[src/rtl/result_uart_tx.sv]
// result_uart_tx: captures a 24-bit result word on a trigger pulse and
// serialises it as 8N1 UART frames, MSB byte first.
// Optional build macro RESULT_UART_TX_CHECKSUM_EN appends a 4th frame
// carrying the XOR of the three data bytes.
module result_uart_tx #(
  parameter int CLKS_PER_BIT  = 868,
  parameter int IDLE_GAP_BITS = 0
) (
  input  logic        clk,
  input  logic        rst,
  input  logic        trigIn,
  input  logic [23:0] dataIn,
  output logic        txOut,
  output logic        busy,
  output logic        txDone,
  output logic [7:0]  dropCnt
);

  typedef enum logic [2:0] {
    S_IDLE,
    S_START,
    S_DATA,
    S_STOP,
    S_GAP
  } state_t;

  localparam logic [15:0] BAUD_LAST = 16'(CLKS_PER_BIT - 1);
  localparam logic [15:0] GAP_LAST  = 16'((IDLE_GAP_BITS > 0) ? IDLE_GAP_BITS - 1 : 0);
`ifdef RESULT_UART_TX_CHECKSUM_EN
  localparam logic [1:0]  LAST_BYTE = 2'd3;
`else
  localparam logic [1:0]  LAST_BYTE = 2'd2;
`endif

  state_t      state_q, state_d;
  logic [15:0] baud_q, baud_d;
  logic [15:0] gap_q, gap_d;
  logic [2:0]  bit_q, bit_d;
  logic [1:0]  byte_q, byte_d;
  logic [23:0] word_q, word_d;
  logic        tx_q, tx_d;
  logic        busy_q, busy_d;
  logic        done_q, done_d;
  logic [7:0]  drop_q, drop_d;

  logic [7:0]  cur_byte;
  logic        baud_wrap;
  logic        frame_end;

  assign baud_wrap = (baud_q == BAUD_LAST);

  // Select the byte currently on the wire from the latched word.
  always_comb begin
    cur_byte = word_q[7:0];
    case (byte_q)
      2'd0:    cur_byte = word_q[23:16];
      2'd1:    cur_byte = word_q[15:8];
      2'd2:    cur_byte = word_q[7:0];
`ifdef RESULT_UART_TX_CHECKSUM_EN
      default: cur_byte = word_q[23:16] ^ word_q[15:8] ^ word_q[7:0];
`else
      default: cur_byte = word_q[7:0];
`endif
    endcase
  end

  // Next-state, bit timing, line level and drop counting.
  always_comb begin
    state_d   = state_q;
    baud_d    = baud_q;
    gap_d     = gap_q;
    bit_d     = bit_q;
    byte_d    = byte_q;
    word_d    = word_q;
    tx_d      = tx_q;
    busy_d    = busy_q;
    done_d    = 1'b0;
    drop_d    = drop_q;
    frame_end = 1'b0;

    // Triggers outside IDLE never touch the word in flight, only the count.
    if (trigIn && (state_q != S_IDLE) && (drop_q != 8'hFF))
      drop_d = drop_q + 8'd1;

    if (state_q != S_IDLE)
      baud_d = baud_wrap ? 16'd0 : baud_q + 16'd1;

    case (state_q)
      S_IDLE: begin
        tx_d   = 1'b1;
        busy_d = 1'b0;
        if (trigIn) begin
          word_d  = dataIn;
          byte_d  = 2'd0;
          bit_d   = 3'd0;
          baud_d  = 16'd0;
          gap_d   = 16'd0;
          state_d = S_START;
          tx_d    = 1'b0;
          busy_d  = 1'b1;
        end
      end
      S_START: begin
        if (baud_wrap) begin
          state_d = S_DATA;
          bit_d   = 3'd0;
          tx_d    = cur_byte[0];
        end
      end
      S_DATA: begin
        if (baud_wrap) begin
          if (bit_q == 3'd7) begin
            state_d = S_STOP;
            tx_d    = 1'b1;
          end else begin
            bit_d = bit_q + 3'd1;
            tx_d  = cur_byte[bit_q + 3'd1];
          end
        end
      end
      S_STOP: begin
        if (baud_wrap) begin
          if (IDLE_GAP_BITS > 0) begin
            state_d = S_GAP;
            gap_d   = 16'd0;
          end else begin
            frame_end = 1'b1;
          end
        end
      end
      S_GAP: begin
        if (baud_wrap) begin
          if (gap_q == GAP_LAST) frame_end = 1'b1;
          else                   gap_d = gap_q + 16'd1;
        end
      end
      default: state_d = S_IDLE;
    endcase

    // End of a frame: either start the next byte or finish the word.
    if (frame_end) begin
      if (byte_q != LAST_BYTE) begin
        byte_d  = byte_q + 2'd1;
        state_d = S_START;
        tx_d    = 1'b0;
      end else begin
        state_d = S_IDLE;
        tx_d    = 1'b1;
        busy_d  = 1'b0;
        done_d  = 1'b1;
      end
    end
  end

  // State register with synchronous reset; reset aborts any frame.
  always_ff @(posedge clk) begin
    if (rst) begin
      state_q <= S_IDLE;
      baud_q  <= 16'd0;
      gap_q   <= 16'd0;
      bit_q   <= 3'd0;
      byte_q  <= 2'd0;
      word_q  <= 24'd0;
      tx_q    <= 1'b1;
      busy_q  <= 1'b0;
      done_q  <= 1'b0;
      drop_q  <= 8'd0;
    end else begin
      state_q <= state_d;
      baud_q  <= baud_d;
      gap_q   <= gap_d;
      bit_q   <= bit_d;
      byte_q  <= byte_d;
      word_q  <= word_d;
      tx_q    <= tx_d;
      busy_q  <= busy_d;
      done_q  <= done_d;
      drop_q  <= drop_d;
    end
  end

  assign txOut   = tx_q;
  assign busy    = busy_q;
  assign txDone  = done_q;
  assign dropCnt = drop_q;

endmodule

[config.mk]
export PLATFORM = asap7
export DESIGN_NAME = result_uart_tx
export DESIGN_NICKNAME = d
export VERILOG_FILES = /design/src/rtl/result_uart_tx.sv
export SDC_FILE = /design/constraint.sdc
export NUM_CORES = 1
export LEC_CHECK = 0
export BUFFER_PORTS_ARGS = -buffer_cell BUFx4_ASAP7_75t_R
export CAP_MARGIN = 20
export CORE_ASPECT_RATIO = 0.8
export CORE_MARGIN = 1
export CORE_UTILIZATION = 25
export CORNER = WC
export CTS_CLUSTER_SIZE = 20
export DETAILED_ROUTE_END_ITERATION = 16
export PLACE_DENSITY = 0.51
export SLEW_MARGIN = 20
export SYNTH_ARGS = -nofsm -noshare
export SYNTH_HDL_FRONTEND = slang
export SYNTH_SLANG_ARGS = --single-unit
export TNS_END_PERCENT = 30
[constraint.sdc]
# times in ps, capacitances in fF
create_clock -name clk -period 740 [get_ports clk]
set_input_delay 74 -clock clk [delete_from_list [all_inputs] [get_ports clk]]
set_output_delay 74 -clock clk [all_outputs]
set_load 1 [all_outputs]
==> metrics.log, run 1 <==
INFO  metric finalHoldWorstSlack = roughly 35 ps
INFO  metric place.detailed.hpwl = 627 µm
INFO  metric power.leakage = 612 nW
INFO  metric syn-cell-area = roughly 45 µm²
INFO  metric num_vias = approximately 3,000
INFO  metric die_width = roughly 17 µm
INFO  metric dr.first_iter.drc_count = 60
INFO  metric post-route-min-period = roughly 570 ps
INFO  metric final.period_utilization = between 70% and 80%
INFO  metric row_count = 44
INFO  metric tritoncts_clock_tree = done
INFO  metric totalWireLength = approximately 880 µm
INFO  metric worst-endpoint-arrival = 651 ps
INFO  metric pwr_per_cell_area = around 5400 nW/µm²
INFO  metric totalNegativeSetupSlack = 0 ps
INFO  metric grt_pass1_vias = a little under 3,000
INFO  metric floorplan.initialDensity = 25.4%
INFO  metric cts_hold_repair.buffers = 0
INFO  metric cts_made_buffers = 9
INFO  metric holdCritPathClass = input port to flip-flop
INFO  metric gp_congestion = roughly 0.53
INFO  metric htreeDepth = 3
INFO  metric post-cts-setup-buffers = 0
INFO  metric layout_commonest_cell = DFFHQNx1
INFO  metric path_clk_slew = about 30 ps
INFO  metric post_synth_main_area_contributors = DFFHQNx1, OA211x2, BUFx2, NAND2x1, INVx1
INFO  metric yosys.cell_types.count = 27
INFO  metric gr-max-usage-layer = M2
INFO  metric ys_warn_count = 1
INFO  metric sink_count_of_the_clock_tree = 58
INFO  metric die_height = about 14 µm
INFO  metric timing_hold_violations_final = 0
INFO  metric use_m2 = between 10% and 20%
INFO  metric io_buffer_count = 37
INFO  metric synthesized_area_per_cell = 0.121 µm²
INFO  metric synth_nets = between 400 and 500
INFO  metric grt_pass1_wl = ~1400 µm
INFO  metric grt_use_m3 = 7.13%
INFO  metric die_area = about 240 µm²
INFO  metric clock_latency = about 88 ps
INFO  metric finalCoreUtilization = around 28%
INFO  metric finalNetCount = between 300 and 400
INFO  metric setup.worst_path.class = flip-flop to flip-flop
INFO  metric critical_path.startpoint_type = flip-flop
INFO  metric fillers = 804
INFO  metric gr-usage-all-layers = approximately 4.6%
INFO  metric clock_path_buffers = 2
INFO  metric post_route_cells_drive_above_1_share = between 30 and 40%
INFO  metric clock_tree.root_cell = BUFx4
INFO  metric diodes = 0
INFO  metric synthCells = 374
INFO  metric final_antenna_net_count = 0
INFO  metric required = just over 800 ps
INFO  metric max_cap_violations = 0
INFO  metric area.growth.synth_to_final = 9.91%
INFO  metric ir_drop = around 0.0012 V
INFO  metric synth-seq-area-share = 37.3%
INFO  metric drt_drc_violations_left = 0
INFO  metric yosysTopAreaCellShare = 37.3%
INFO  metric critPathCaptureType = flip-flop
INFO  metric mostFrequentLayoutCells = DFFHQNx1, BUFx4, OA211x2
INFO  metric maxClockFrequency = 1.75 GHz
INFO  metric routed_wire_length_per_instance = 1.90 µm
INFO  metric yosys.area.top_type = DFFHQNx1
INFO  metric cp_max_fo = 29
INFO  metric slew_violations = 0
INFO  metric grt_max_degree = 47
INFO  metric use_m4 = 2.15%
INFO  metric cts_repair_resize_count = 0
INFO  metric synth-seq-cells = just under 60
INFO  metric finalSetupViolCount = 0
INFO  metric drt_pre_antenna_iters = 4
INFO  metric outcome = complete, no violations
INFO  metric core_region_area = approximately 180 µm²
INFO  metric maximum_clock_skew_at_final_layout = between 5 and 6 ps
INFO  metric timing_worst_slew_pin_value = ~230 ps
INFO  metric drt-vias-per-instance = 6.65
INFO  metric relSlewSlack = 27.1%
INFO  metric io_pins = 38
INFO  metric grt.overflow.total = 0
INFO  metric rsz0062_at_grt = no
==> cells in the mapped netlist <==
master     n
AO32x1     1
OA21x2    11
BUFx3      1
OR2x4      1
AND4x2     1
OA22x2     1
OAI21x1   11
DFFHQNx1  58
OR2x2      2
OR5x1      2
AND5x1     6
NOR2x1    16
AND2x2    10
INVx1     41
AND4x1     3
NAND2x1   37
XNOR2x2    3
OR4x1     10
OR3x1     17
AND3x1    12
AO21x1    20
AOI211x1   5
NOR3x1     1
OA211x2   43
BUFx2     52
OR5x2      1
AOI21x1    8
==> where the power goes <==
group          internal [mW]  leakage [nW]  switching [mW]
combinational         0.0500           429          0.0516
clock                 0.0303          28.2          0.0256
sequential            0.0962           155          0.0125
==> cell type report <==
type	instances	area, µm²	share of cell area [%]
inverter	41	1.81	3.63
tap	88	2.57	5.15
clock inverter	1	0.0729	0.146
multi-input combinational	222	22.7	45.6
clock buffer	14	1.59	3.19
sequential	58	16.9	34.0
timing repair buffer	40	4.13	8.28
==> worst max-delay path, stage by stage (launching register included) <==
cell and delay [ps]:
DFFHQNx1 128, AND2x2 99, NAND2x1 136, BUFx5 107
NAND2x1 21, OA211x2 56
==> logic make-up (layout without fill, tap and decap cells) <==
kind of cell,Yosys count,count (layout),share of synthesized area [%]
xor+xnor,3,3,1.06
compound gates,100,100,24.8
flops,58,58,37.3
simple gates,119,119,24.3
buf+inv,94,96,12.5
==> per-stage QoR <==
step	cells	power, mW	setup slack, ps	area (µm²)
global placement	447	0.213	190	47.9
CTS	462	0.268	177	49.6
floorplan	374	0.210	259	45.3
global route	464	0.278	150	49.8
detailed placement	447	0.213	185	47.9
finish	464	0.267	169	49.8
==> final timing paths <==
| path | start | endpoint | slack [ps] | cells past startpoint |
|---|---|---|---|---|
| max | state_q[1] | word_q[6] | 169 | 5 |
| min | rst | baud_q[6] | 35 | 2 |
| max reg2reg | state_q[1] | word_q[6] | 169 | 5 |
| min reg2reg | dropCnt[7] | dropCnt[7] | 85 | 1 |
==> state kept, by name (all words and copies together) (netlist names) <==
register	count
byte_q	2
word_q	24
baud_q	16
txOut	1
state_q	2
busy	1
bit_q	3
dropCnt	8
txDone	1
==> per-layer routing <==
metal / wire length, µm / up-vias / share of wire [%]
M1: - / 1262 / -
M2: 447 / 1656 / 51
M3: 344 / 146 / 39
M4: 71 / 23 / 8.1
M5: 17 / 0 / 1.9
M6: 0 / 0 / 0
M7: 0 / - / 0
Note: power is estimated with default switching activity, not from simulation.
==> run 2: changes to the inputs <==
- clock period: 740 -> 600 ps (I/O delays scaled with it)
==> run 2 against run 1 <==
Clock power grew 20%. Via count grew 0.87%. Register-to-register slack lost 75 ps. Clock skew grew 0.92 ps. Core utilization grew 0.24 points. Cell area grew 0.85%. Sequential power grew 22%.
==> metrics.log, run 2 (synthesis gave the netlist of run 1 again) <==
INFO  metric totalNegativeSetupSlack = 0 ps
INFO  metric worst_setup_path_endpoint = baud_q[15]
INFO  metric maxClockFrequency = between 1.5 and 2 GHz
INFO  metric worst-path-buf-inv = 0
INFO  metric totalWireLength = around 900 µm
INFO  metric sink_count_of_the_clock_tree = 58
INFO  metric grt_pass1_wl = roughly 1400 µm
INFO  metric fillers = about 800
INFO  metric relSlewSlack = around 30%
INFO  metric finalNetCount = ~400
INFO  metric timing.critical_path.from = baud_q[0]
INFO  metric io_buffer_count = 37
INFO  metric ir_drop = 0.00151 V
INFO  metric die_area = 239 µm²
INFO  metric largest_register = word_q
INFO  metric place.detailed.hpwl = between 600 and 700 µm
INFO  metric post-route-min-period = slightly above 500 ps
INFO  metric instances_no_fill = roughly 470
INFO  metric clock_tree.root_cell = BUFx4
INFO  metric critPathCaptureType = flip-flop
INFO  metric power.leakage = 618 nW
INFO  metric max_cap_violations = 0
INFO  metric final.period_utilization = between 80% and 90%
INFO  metric routed_wire_length_per_instance = 1.92 µm
INFO  metric grt_max_degree = 47
INFO  metric power.total = ~330 µW
INFO  metric timing_worst_slew_pin_value = 225 ps
INFO  metric drt-vias-per-instance = between 6 and 7
INFO  metric cp_max_fo = 6
INFO  metric grt.overflow.total = 0
INFO  metric intPower = approximately 220 µW
INFO  metric setup.worst_path.class = flip-flop to flip-flop
INFO  metric worst-r2r-setup-slack = 95 ps
INFO  metric largest_register_ff_count = 24
INFO  metric critical_path.startpoint_type = flip-flop
INFO  metric power.share.combinational = between 30% and 40%
INFO  metric gr-usage-all-layers = roughly 4.7%
INFO  metric cts_made_buffers = 9
INFO  metric tritoncts_clock_tree = done
INFO  metric netSwitchingFraction = ~34%
INFO  metric worst_path_most_repeated_cell = OR3x1
INFO  metric cts_hold_repair.buffers = 0
INFO  metric critical_path.reg2reg.startpoint = baud_q[0]
INFO  metric floorplan.initialDensity = between 20 and 30%
INFO  metric drt_pre_antenna_iters = 3
INFO  metric worst-endpoint-arrival = slightly below 600 ps
INFO  metric num_vias = 3,114
INFO  metric timing_hold_violations_final = 0
INFO  metric diodes = 0
INFO  metric worst_path_dominant_cell_family = simple AND/OR/NAND/NOR gates
INFO  metric die_height = 14.0 µm
INFO  metric path_clk_slew = a little under 30 ps
INFO  metric max_stage_delay = around 110 ps
INFO  metric holdCritPathClass = input port to flip-flop
INFO  metric cts_repair_resize_count = 0
INFO  metric post_route_cells_drive_above_1_share = about a third
INFO  metric drt_drc_violations_left = 0
INFO  metric required = 684 ps
INFO  metric row_count = 44
INFO  metric rsz0062_at_grt = no
INFO  metric share_of_total_power_in_sequential_cells = between 40 and 50%
INFO  metric mostFrequentLayoutCells = DFFHQNx1, BUFx4, OA211x2
INFO  metric numPlacedInstances = between 400 and 500
INFO  metric area.growth.synth_to_final = 10.8%
INFO  metric critical_path_depth = 6
INFO  metric htreeDepth = 3
INFO  metric ff2ff_path_depth = 6
INFO  metric cp_slowest_cell = OR5x2
INFO  metric clock_path_buffers = 2
INFO  metric die_width = ~17 µm
INFO  metric path_cells = OR5x2 > OR5x1 > OR3x1 > OR3x1 > AND3x1 > OA21x2
INFO  metric pwr_per_cell_area = 6550 nW/µm²
INFO  metric dr.first_iter.drc_count = 56
INFO  metric final_antenna_net_count = 0
INFO  metric clock_latency = between 80 and 90 ps
INFO  metric core_region_area = approximately 180 µm²
INFO  metric slew_violations = 0
INFO  metric power.clock.fraction = 20.4%
INFO  metric io_pins = 38
INFO  metric r2r_end = baud_q[15]
INFO  metric postLayoutSetupSlackWorst = between 90 and 100 ps
INFO  metric maximum_clock_skew_at_final_layout = about 6.1 ps
INFO  metric layout_commonest_cell = DFFHQNx1
INFO  metric outcome = complete, no violations
INFO  metric dp_worst_setup_slack = 100 ps
INFO  metric gp_congestion = about 0.53
INFO  metric post-cts-setup-buffers = 0
INFO  metric finalSetupViolCount = 0
INFO  metric grt_pass1_vias = about 2,800
INFO  metric power_switching = about 110 µW
-- run 2: area by class of cell --
class	count	area [µm²]	area share, %
Sequential cell	58	16.9	33.7
Multi-Input combinational cell	222	22.7	45.3
Clock buffer	14	1.55	3.08
Tap cell	88	2.57	5.11
Timing Repair Buffer	44	4.59	9.14
Inverter	41	1.81	3.60
Clock inverter	1	0.0729	0.145
-- run 2: worst min path at each step --
stage | slack [ps] | to | cells past startpoint | start
floorplan | 70 | txDone | 2 | rst
global placement | 85 | dropCnt[7] | 1 | dropCnt[7]
detailed placement | 86 | dropCnt[7] | 1 | dropCnt[7]
CTS | 16 | baud_q[1] | 2 | rst
global route | 17 | baud_q[6] | 2 | rst
finish | 19 | baud_q[1] | 2 | rst
-- run 2: per-layer routing --
| layer | wire, µm | vias to the layer above | GRT usage, % |
|---|---|---|---|
| M2 | 446 | 1676 | 13.0 |
| M1 | - | 1270 | - |
| M7 | 0 | - | 0 |
| M3 | 357 | 141 | 7.23 |
| M6 | 0 | 0 | 0 |
| M4 | 75 | 27 | 2.17 |
| M5 | 19 | 0 | 1.10 |
-- run 2: power by group through the flow --
stage          sequential [mW]  combinational [mW]  clock [mW]
2_1_floorplan            0.132               0.127           0
6_report                 0.133               0.129      0.0671
5_1_grt                  0.134               0.138      0.0716
4_1_cts                  0.133               0.129      0.0689
3_5_place_dp             0.137               0.128           0
3_3_place_gp             0.137               0.128           0
-- run 2: metrics by stage --
stage	util (%)	instance area (µm²)	hold WS, ps
after CTS	27.9	49.7	15.6
after global routing	28.2	50.2	16.7
final	28.2	50.2	18.7
after floorplan	-	45.3	70.2
after global placement	26.9	48.1	84.6
after detailed placement	26.9	48.1	85.9
==> run 3: changes to the inputs <==
- PLACE_DENSITY: 0.51 -> 0.52
- clock period: 600 -> 427 ps (I/O delays scaled with it)
==> run 3 against run 2 <==
The run now ends with negative setup slack unresolved. Sequential cell count did not move. Clock skew rose by 0.36 ps. Non-clock buffer count rose by 45. Sequential share of layout area fell by 2.4 points. Die area did not move. Cell area rose by 7.8%. Combinational power rose by 65%. Wire length rose by 7.0%. Count of clock-buffer cells in the layout rose by 1. Register-to-register slack got worse by 98 ps. Final cell count rose by 9.6%. Clock power rose by 59%.
==> metrics.log, run 3 (synthesis gave the netlist of run 1 again) <==
INFO  metric outcome = complete, but fails checks
INFO  metric violations = negative setup slack
INFO  metric max_cap_violations = 0
INFO  metric finalCoreUtilization = a little under a third
INFO  metric layout_commonest_cell = DFFHQNx1
INFO  metric diodes = 0
INFO  metric largest_register = word_q
INFO  metric path_clk_slew = 32 ps
INFO  metric slew_violations = 0
INFO  metric ff2ff_path_depth = 6
INFO  metric power.total = between 500 and 600 µW
INFO  metric area.growth.synth_to_final = 19.5%
INFO  metric grt.overflow.total = 0
INFO  metric grt_use_m3 = 7.81%
INFO  metric power_switching = ~170 µW
INFO  metric worst_path_most_repeated_cell = OR3x1
INFO  metric drt_drc_violations_left = 0
INFO  metric post_route_cells_drive_above_1_share = 42.6%
INFO  metric worst_path_dominant_cell_family = simple AND/OR/NAND/NOR gates
INFO  metric die_area = about 240 µm²
INFO  metric path_cells = OR4x1 > OR5x1 > OR3x1 > OR3x1 > NOR2x1 > OA21x2
INFO  metric grt_max_degree = 25
INFO  metric power.clock.fraction = 21.2%
INFO  metric row_count = 44
INFO  metric ir_drop = ~0.0023 V
INFO  metric whs_path_depth = 2
INFO  metric finalSetupViolCount = 1
INFO  metric critical_path.startpoint_type = flip-flop
INFO  metric dr.first_iter.drc_count = 86
INFO  metric fillers = 832
INFO  metric core_region_area = ~180 µm²
INFO  metric io_pins = 38
INFO  metric maximum_clock_skew_at_final_layout = ~6.5 ps
INFO  metric critPathCaptureType = flip-flop
INFO  metric finalNetCount = approximately 450
INFO  metric cts_made_buffers = 9
INFO  metric use_m4 = about 2.1%
INFO  metric power.share.combinational = 42.4%
INFO  metric floorplan.initialDensity = 25.4%
INFO  metric worst-endpoint-arrival = between 500 and 600 ps
INFO  metric grt_pass1_wl = roughly 1500 µm
INFO  metric share_of_total_power_in_sequential_cells = 36.3%
INFO  metric die_height = between 10 and 15 µm
INFO  metric finalHoldWorstSlack = around 11 ps
INFO  metric totalWireLength = 961 µm
INFO  metric max_stage_delay = 100 ps
INFO  metric timing_hold_violations_final = 0
INFO  metric clock_tree.root_cell = BUFx4
INFO  metric num_vias = between 3,000 and 4,000
INFO  metric post-route-min-period = 430 ps
INFO  metric place.detailed.hpwl = about 710 µm
INFO  metric routed_wire_length_per_instance = 1.87 µm
INFO  metric relSlewSlack = ~59%
INFO  metric grt_pass1_vias = a little over 3,000
INFO  metric drt_pre_antenna_iters = 4
INFO  metric worst-path-buf-inv = 0
INFO  metric gr-usage-all-layers = under 10%
INFO  metric maxClockFrequency = approximately 2.3 GHz
INFO  metric instances_no_fill = 513
INFO  metric critical_path_depth = 6
INFO  metric drt-vias-per-instance = ~6.5
INFO  metric cp_max_fo = 4
INFO  metric htreeDepth = 3
INFO  metric clock_latency = approximately 90 ps
INFO  metric tritoncts_clock_tree = done
INFO  metric power.leakage = 693 nW
INFO  metric pwr_per_cell_area = between 9000 and 10,000 nW/µm²
INFO  metric setup.worst_path.class = flip-flop to flip-flop
INFO  metric intPower = about 340 µW
INFO  metric timing_worst_slew_pin_value = ~130 ps
INFO  metric final_antenna_net_count = 0
INFO  metric largest_register_ff_count = 24
INFO  metric numPlacedInstances = 493
INFO  metric io_buffer_count = 37
INFO  metric cp_slowest_cell = DFFHQNx1
INFO  metric gr-max-usage-layer = M2
INFO  metric final.period_utilization = 101%
INFO  metric netSwitchingFraction = between 30% and 40%
INFO  metric gp_congestion = ~0.54
INFO  metric postLayoutSetupSlackWorst = -3.37 ps
INFO  metric rsz0062_at_grt = yes
INFO  metric required = approximately 500 ps
INFO  metric clock_path_buffers = 2
INFO  metric die_width = 17.1 µm
INFO  metric mostFrequentLayoutCells = DFFHQNx1, BUFx4, OA211x2, BUFx2, INVx1
INFO  metric sink_count_of_the_clock_tree = a little under 60
INFO  metric use_m2 = 13.4%
INFO  metric holdCritPathClass = input port to flip-flop
run 3: changes by cell type in the layout (fill, tap and decap cells not counted), sizes merged:
| cell | previous run | this run |
|---|---|---|
| BUF | 58 | 104 |
| INV | 42 | 41 |
run 3: through the flow:
stage                     setup TNS [ps]  setup WS (ps)  cell area (µm²)
final                              -3.37          -3.37             54.1
after global routing               -20.3          -12.2             54.1
after CTS                          -10.5          -4.19             53.5
after detailed placement           -91.0          -19.0             51.5
after global placement             -25.5          -10.3             51.5
after floorplan                     -169          -50.4             45.3
run 3: power by group through the flow:
| stage | clock network (mW) | registers (mW) | logic (mW) |
|---|---|---|---|
| 6_report | 0.107 | 0.183 | 0.213 |
| 5_1_grt | 0.113 | 0.184 | 0.226 |
| 4_1_cts | 0.108 | 0.183 | 0.209 |
| 3_5_place_dp | 0 | 0.188 | 0.208 |
| 3_3_place_gp | 0 | 0.188 | 0.208 |
| 2_1_floorplan | 0 | 0.185 | 0.179 |
run 3: per-layer routing:
layer / up-vias / share of wire [%] / routed length (µm)
M1: 1360 / - / -
M5: 0 / 2.3 / 22
M4: 22 / 8.0 / 77
M3: 150 / 40 / 387
M2: 1812 / 49 / 474
M6: 0 / 0 / 0
M7: - / 0 / 0
run 3: worst register-to-register path, delay by kind of cell, from the launching register on:
| kind | cells | stage delay [ps] |
|---|---|---|
| flops | 1 | 100 |
| simple gates | 5 | 280 |
| compound gates | 1 | 32 |
run 3: what timing repair did:
action	4_1_cts	5_1_grt
hold buffers	1	0
setup buffers	1	3
hold endpoints to repair	4	0
setup endpoints to repair	9	12
gates cloned	0	0
resized for setup	2	5
pin swaps	5	9
run 3: final cells by class:
| type | count | area (µm²) | share of cell area (%) |
|---|---|---|---|
| Clock buffer | 15 | 1.84 | 3.39 |
| Inverter | 41 | 1.81 | 3.34 |
| Multi-Input combinational cell | 222 | 23.1 | 42.7 |
| Sequential cell | 58 | 16.9 | 31.2 |
| Tap cell | 88 | 2.57 | 4.74 |
| Timing Repair Buffer | 89 | 7.92 | 14.6 |
run 3: path summary, 6_finish.rpt:
| path | startpoint | slack [ps] | endpoint |
|---|---|---|---|
| setup / recovery | baud_q[5] | -3 | baud_q[15] |
| hold / removal | dataIn[1] | 11 | word_q[1] |
| setup reg to reg | baud_q[5] | -3 | baud_q[15] |
| hold reg to reg | dropCnt[7] | 84 | dropCnt[7] |
